===== src/rtl/axis_loopback_sequencer.sv =====
// AXI-Stream loopback sequencer: emits a NUM_BEATS incrementing packet on the master
// port, then drains it from the slave port and checks every beat against the pattern.
module axis_loopback_sequencer #(
  parameter int                    DATA_WIDTH     = 32,
  parameter int                    NUM_BEATS      = 16,
  parameter logic [DATA_WIDTH-1:0] SEED           = '0,
  parameter int                    TIMEOUT_CYCLES = 256,
  parameter int                    ERR_WIDTH      = 8
) (
  input  logic                  init_clk,
  input  logic                  s_axis_aresetn,
  input  logic                  start_write,
  input  logic                  start_read,
  output logic [DATA_WIDTH-1:0] m_axis_tdata,
  output logic                  m_axis_tvalid,
  input  logic                  m_axis_tready,
  output logic                  m_axis_tlast,
  input  logic [DATA_WIDTH-1:0] s_axis_tdata,
  input  logic                  s_axis_tvalid,
  output logic                  s_axis_tready,
  input  logic                  s_axis_tlast,
  output logic                  busy,
  output logic                  wr_done,
  output logic                  rd_done,
  output logic                  pass,
  output logic                  timeout,
  output logic [ERR_WIDTH-1:0]  err_count
);

  localparam int                   CW       = $clog2(NUM_BEATS + 1);
  localparam int                   TW       = $clog2(TIMEOUT_CYCLES + 1);
  localparam logic [CW-1:0]        LAST_IDX = CW'(NUM_BEATS - 1);
  localparam logic [TW-1:0]        TO_LAST  = TW'(TIMEOUT_CYCLES - 1);
  localparam logic [ERR_WIDTH-1:0] ERR_MAX  = '1;

  typedef enum logic [2:0] {IDLE, WRITE, WAIT_RD, READ, DONE} state_t;

  state_t                state;
  logic                  start_write_q;
  logic                  start_read_q;
  logic                  armed;
  logic                  write_rise;
  logic                  read_rise;
  logic [CW-1:0]         beat_cnt;
  logic [TW-1:0]         idle_cnt;
  logic                  rd_accept;
  logic                  rd_last_expected;
  logic [DATA_WIDTH-1:0] rd_expected;
  logic [1:0]            err_inc;
  logic [ERR_WIDTH:0]    err_sum;
  logic [ERR_WIDTH-1:0]  err_next;

  // armed stays low for the first cycle out of reset so a start level held through reset is not an edge
  assign write_rise = armed & start_write & ~start_write_q;
  assign read_rise  = armed & start_read & ~start_read_q;

  assign busy = (state == WRITE) || (state == READ);
  assign pass = rd_done & (err_count == '0) & ~timeout;

  always_comb begin
    rd_accept        = s_axis_tvalid & s_axis_tready;
    rd_expected      = SEED + DATA_WIDTH'(beat_cnt);
    rd_last_expected = (beat_cnt == LAST_IDX);
    err_inc          = 2'(s_axis_tdata != rd_expected) + 2'(s_axis_tlast != rd_last_expected);
    err_sum          = {1'b0, err_count} + (ERR_WIDTH + 1)'(err_inc);
    err_next         = (err_sum > {1'b0, ERR_MAX}) ? ERR_MAX : err_sum[ERR_WIDTH-1:0];
  end

  always_ff @(posedge init_clk) begin
    if (!s_axis_aresetn) begin
      state         <= IDLE;
      start_write_q <= 1'b0;
      start_read_q  <= 1'b0;
      armed         <= 1'b0;
      beat_cnt      <= '0;
      idle_cnt      <= '0;
      m_axis_tdata  <= '0;
      m_axis_tvalid <= 1'b0;
      m_axis_tlast  <= 1'b0;
      s_axis_tready <= 1'b0;
      wr_done       <= 1'b0;
      rd_done       <= 1'b0;
      timeout       <= 1'b0;
      err_count     <= '0;
    end else begin
      armed         <= 1'b1;
      start_write_q <= start_write;
      start_read_q  <= start_read;
      if (write_rise && (state == IDLE || state == WAIT_RD || state == DONE)) begin
        state         <= WRITE;
        beat_cnt      <= '0;
        m_axis_tvalid <= 1'b0;
        m_axis_tlast  <= 1'b0;
        wr_done       <= 1'b0;
        rd_done       <= 1'b0;
        timeout       <= 1'b0;
        err_count     <= '0;
      end else begin
        case (state)
          IDLE, DONE: ;
          WAIT_RD: begin
            if (read_rise) begin
              state         <= READ;
              s_axis_tready <= 1'b1;
              beat_cnt      <= '0;
              idle_cnt      <= '0;
            end
          end
          WRITE: begin
            // beat_cnt indexes the beat currently presented on the master port
            if (!m_axis_tvalid) begin
              m_axis_tvalid <= 1'b1;
              m_axis_tdata  <= SEED + DATA_WIDTH'(beat_cnt);
              m_axis_tlast  <= (beat_cnt == LAST_IDX);
            end else if (m_axis_tready) begin
              if (m_axis_tlast) begin
                m_axis_tvalid <= 1'b0;
                m_axis_tlast  <= 1'b0;
                wr_done       <= 1'b1;
                state         <= WAIT_RD;
              end else begin
                beat_cnt     <= beat_cnt + 1'b1;
                m_axis_tdata <= m_axis_tdata + 1'b1;
                m_axis_tlast <= ((beat_cnt + 1'b1) == LAST_IDX);
              end
            end
          end
          READ: begin
            if (rd_accept) begin
              err_count <= err_next;
              beat_cnt  <= beat_cnt + 1'b1;
              idle_cnt  <= '0;
              if (s_axis_tlast || rd_last_expected) begin
                state         <= DONE;
                s_axis_tready <= 1'b0;
                rd_done       <= 1'b1;
              end
            end else if (idle_cnt == TO_LAST) begin
              state         <= DONE;
              s_axis_tready <= 1'b0;
              rd_done       <= 1'b1;
              timeout       <= 1'b1;
            end else begin
              idle_cnt <= idle_cnt + 1'b1;
            end
          end
          default: state <= IDLE;
        endcase
      end
    end
  end

endmodule


===== config.mk =====
export PLATFORM = asap7
export DESIGN_NAME = axis_loopback_sequencer
export DESIGN_NICKNAME = d
export VERILOG_FILES = /design/src/rtl/axis_loopback_sequencer.sv
export SDC_FILE = /design/constraint.sdc
export NUM_CORES = 1
export LEC_CHECK = 0
export ABC_AREA = 1
export BUFFER_PORTS_ARGS = -buffer_cell BUFx2_ASAP7_75t_R
export CAP_MARGIN = 20
export CORE_ASPECT_RATIO = 0.7
export CORE_MARGIN = 0.5
export CORE_UTILIZATION = 40
export CORNER = BC
export DETAILED_ROUTE_END_ITERATION = 6
export PLACE_DENSITY_LB_ADDON = 0.08
export RECOVER_POWER = 50
export SKIP_CTS_REPAIR_TIMING = 1
export SKIP_LAST_GASP = 1
export SLEW_MARGIN = 40
export SYNTH_ARGS = -nofsm -noshare
export SYNTH_HDL_FRONTEND = slang
export SYNTH_SLANG_ARGS = --single-unit

===== constraint.sdc =====
# times in ps, capacitances in fF
create_clock -name init_clk -period 400 [get_ports init_clk]
set_input_delay 20 -clock init_clk [delete_from_list [all_inputs] [get_ports init_clk]]
set_output_delay 20 -clock init_clk [all_outputs]
set_load 5 [all_outputs]

==> summary.md <==
The run finished with clean final reports. STA puts the critical path data required time at 438 ps. The M2 routing resource usage after global routing was 0.226; the M2 layer wirelength in the final routing was 538 um.

The final layout contains routed wiring with a total length of 1100 um. Most used flip-flop cell after synthesis: DFFHQNx1. The number of buffers added by the clock tree synthesis step is 9, and the static leakage power is 39.6 nW. Startpoint type of the worst setup path: a flip-flop. The average routed wire per standard cell was 1.71 um; the first-pass GRT wire length was 1780 um. In this design, the stage delay of the slowest critical-path cell is 64 ps. Sorting the synthesized cells by how often they occur yields INVx1, DFFHQNx1, AND3x1. The highest-delay cell along the critical path was NOR2x1. The count of nets left with antenna violations once routing finished came out at 0. The count of state elements after synthesis works out to 66.

The critical path goes through NOR2x1 -> NAND2x1 -> NOR2x1 -> NAND3x2 -> NOR3x2 -> NAND2x2 -> INVx2 -> NAND2x1 -> AND3x2. The root buffer cell chosen for the clock tree is BUFx4. On the final layout, the worst clock skew is 2.59 ps.

The synthesized netlist occupies a cell area of 55.1 um2. The share of the clock period used by the worst path after layout came out at 0.816. The endpoint type of the worst setup path is a flip-flop. The first detailed-routing pass took 3 iterations. The tools report the fraction of M4 tracks used by global routing as 0.0371. From left edge to right edge, the die measures 15.0 um. For the post-detailed-placement half-perimeter wirelength, the log shows 844 um. For this design the ratio of total power to cell area is 11,400 mW/mm2. The cell count after synthesis came out at 468. Setup repair after global routing left no endpoint under its margin.

The sequential element share of the synthesized area came out at 0.349. Ratio of cells with drive above 1 in the final layout: 0.310. For the count of final max-slew check failures, the log shows 0.

Buffers placed on the I/O ports in this run total 86. The area share of the largest cell type after synthesis is 0.349, and the placeable core area is 136 um2. Setup violations remaining at the end of the flow were counted as 0. The initial detailed-routing violation count was 143; the post-synthesis average cell area was 0.118 um2. Based on the critical path, the design can be clocked at up to 3060 MHz.

Net count after synthesis: 508. TritonCTS built the clock tree. The fraction of synthesis flops using an asynchronous set or reset pin was 0. The M4 layer wire length in the routed design was 94 um; the hold violation total from the final report was 0. The H-tree generated during clock tree synthesis spans 3 levels. The placer's final routability congestion estimate was 0.548.

For the overall track demand over capacity in global routing, the log shows 0.0865. The number of buffers on the longest clock path came out at 2. Worst hold path class: input port to flip-flop. Counting every sink on the clock net gives 66.

Pin placement for this block handled 87 I/O pins. Final standard cell count with taps included and fillers excluded: 639. Cell row count: 36. The clock latency on the worst-skew pair was 46 ps; the maximum ir drop on the vdd rail was 3.04 mV. The measured slew at the worst slew-check pin works out to 126 ps. The via density per instance was 6.44.

In the routed design, unresolved DRC markers number 0. The total number of yosys warnings was 1. The critical path class is flip-flop to flip-flop. The biggest area consumer among synthesized cells is DFFHQNx1. The most used routing layer in global routing was M2. Pin count of the biggest net entering global routing: 20. INVx1 is the most common cell in the netlist. The number of distinct standard cells referenced by the synthesized netlist was 35; the via count was 4,116. The total number of nets in the final design was 602. The number of antenna diodes in the final layout is 0. The tightest slew margin relative to the limit came out at 0.606. By area the synthesized netlist is led by DFFHQNx1, AND3x1, NAND2x1, INVx1, NOR2x1. Summed over all layers, the global routing overflow is 0. The logs give 3,905 for the via count of the first global-routing pass and 0 for the number of maximum-capacitance violations.

For the M3 demand-to-capacity share in global routing, the log shows 0.139. For the final routed database, the setup TNS stands at 0 ps. Detailed routing placed a total of 433 um of wire on M3. Compared with the post-synthesis result, the final layout area differs by 17.9%. After clock tree synthesis, the clock-pin slew on the worst setup and hold paths is 16 ps.

The worst path needs 327 ps of the cycle, external delays included. In this run the vertical extent of the chip is 10.8 um. The die covers 163 um2. The worst path arrival time came out at 365 ps. In this run, placement finished with an instance count of 617. For the initial core utilization, the log shows 0.405.

After filler insertion, the fill cell instance count of the layout stands at 728. Of all nets on the critical path, the largest fanout is 19.
## path summary, 6_finish.rpt
check / endpoint / cells past startpoint / startpoint / slack [ps]
hold reg to reg: idle_cnt[7] / 1 / idle_cnt[7] / 38
setup reg to reg: m_axis_tdata[23] / 9 / state[0] / 73
hold / removal: m_axis_tlast / 4 / m_axis_tready / 7
setup / recovery: m_axis_tdata[23] / 9 / state[0] / 73
## power by group
| part | internal (mW) | total [mW] | leakage [nW] | switching [mW] |
|---|---|---|---|---|
| combinational | 0.0892 | 0.247 | 27.2 | 0.158 |
| sequential | 0.275 | 0.295 | 10.9 | 0.0205 |
| clock | 0.111 | 0.200 | 1.49 | 0.0889 |
## critical path, delay by kind of cell, from the launching register on
kind / cells / cell delay [ps]
flip-flops: 1 / 56
buffers and inverters: 1 / 8
AND/OR/NAND/NOR: 8 / 245
## per-stage QoR
step | util | power, mW | hold WS (ps) | setup WS [ps] | area [um2]
after floorplan | - | 0.517 | 10.8 | 130 | 55.1
after global routing | 0.478 | 0.766 | 5.55 | 57.7 | 64.9
after CTS | 0.476 | 0.750 | -19.6 | 113 | 64.7
after global placement | 0.462 | 0.554 | 32.1 | 117 | 62.8
final | 0.478 | 0.742 | 7.40 | 73.5 | 64.9
after detailed placement | 0.462 | 0.554 | 32.3 | 111 | 62.8
## cell usage in the layout, fill, tap and decap left out, types with 3 or more instances in the layout
cell and instances:
XOR2x2 4, NOR2x1 37, AND4x1 5, BUFx2 94, OR4x1 11, AOI221x1 3
AO21x1 32, NAND2x1 47, OA211x2 8, NAND3x1 4, OAI21x1 12, OR5x1 3
BUFx4 9, OR2x2 4, NOR3x1 5, OA21x2 17, DFFHQNx1 66, AND3x1 50
AOI21x1 19, BUFx4f 3, INVx1 87, AND2x2 21
## state kept, by name, summed over array words and instances, names as in the netlist
name           flops
armed              1
wr_done            1
beat_cnt           5
idle_cnt           9
state              3
m_axis_tdata      32
start_read_q       1
s_axis_tready      1
rd_done            1
m_axis_tlast       1
m_axis_tvalid      1
timeout            1
err_count          8
start_write_q      1
## layer usage
layer  vias to the layer above  part of all wire
M7                           -                 0
M6                           0                 0
M5                           0             0.026
M4                          43             0.086
M3                         192              0.40
M2                        2164              0.49
M1                        1717                 -
## cell families (layout without fill, tap and decap cells)
kind of cell               Yosys count  count (layout)  synth area share
xor gates and xnor gates             6               6            0.0175
buffers and inverters              100             199            0.0863
AOI/OAI and AO/OA                   96              96             0.190
and+or+nand+nor                    199             199             0.354
DFF                                 66              66             0.349
adders and majority gates            1               1           0.00370
## cell type report
type	count	area (um2)	share of cell area
Tap cell	72	2.10	0.0323
Inverter	90	3.99	0.0615
Clock buffer	16	1.88	0.0290
Sequential cell	66	19.2	0.296
Timing Repair Buffer	93	6.79	0.105
Multi-Input combinational cell	302	30.9	0.476
(Power assumes the default switching activity.)
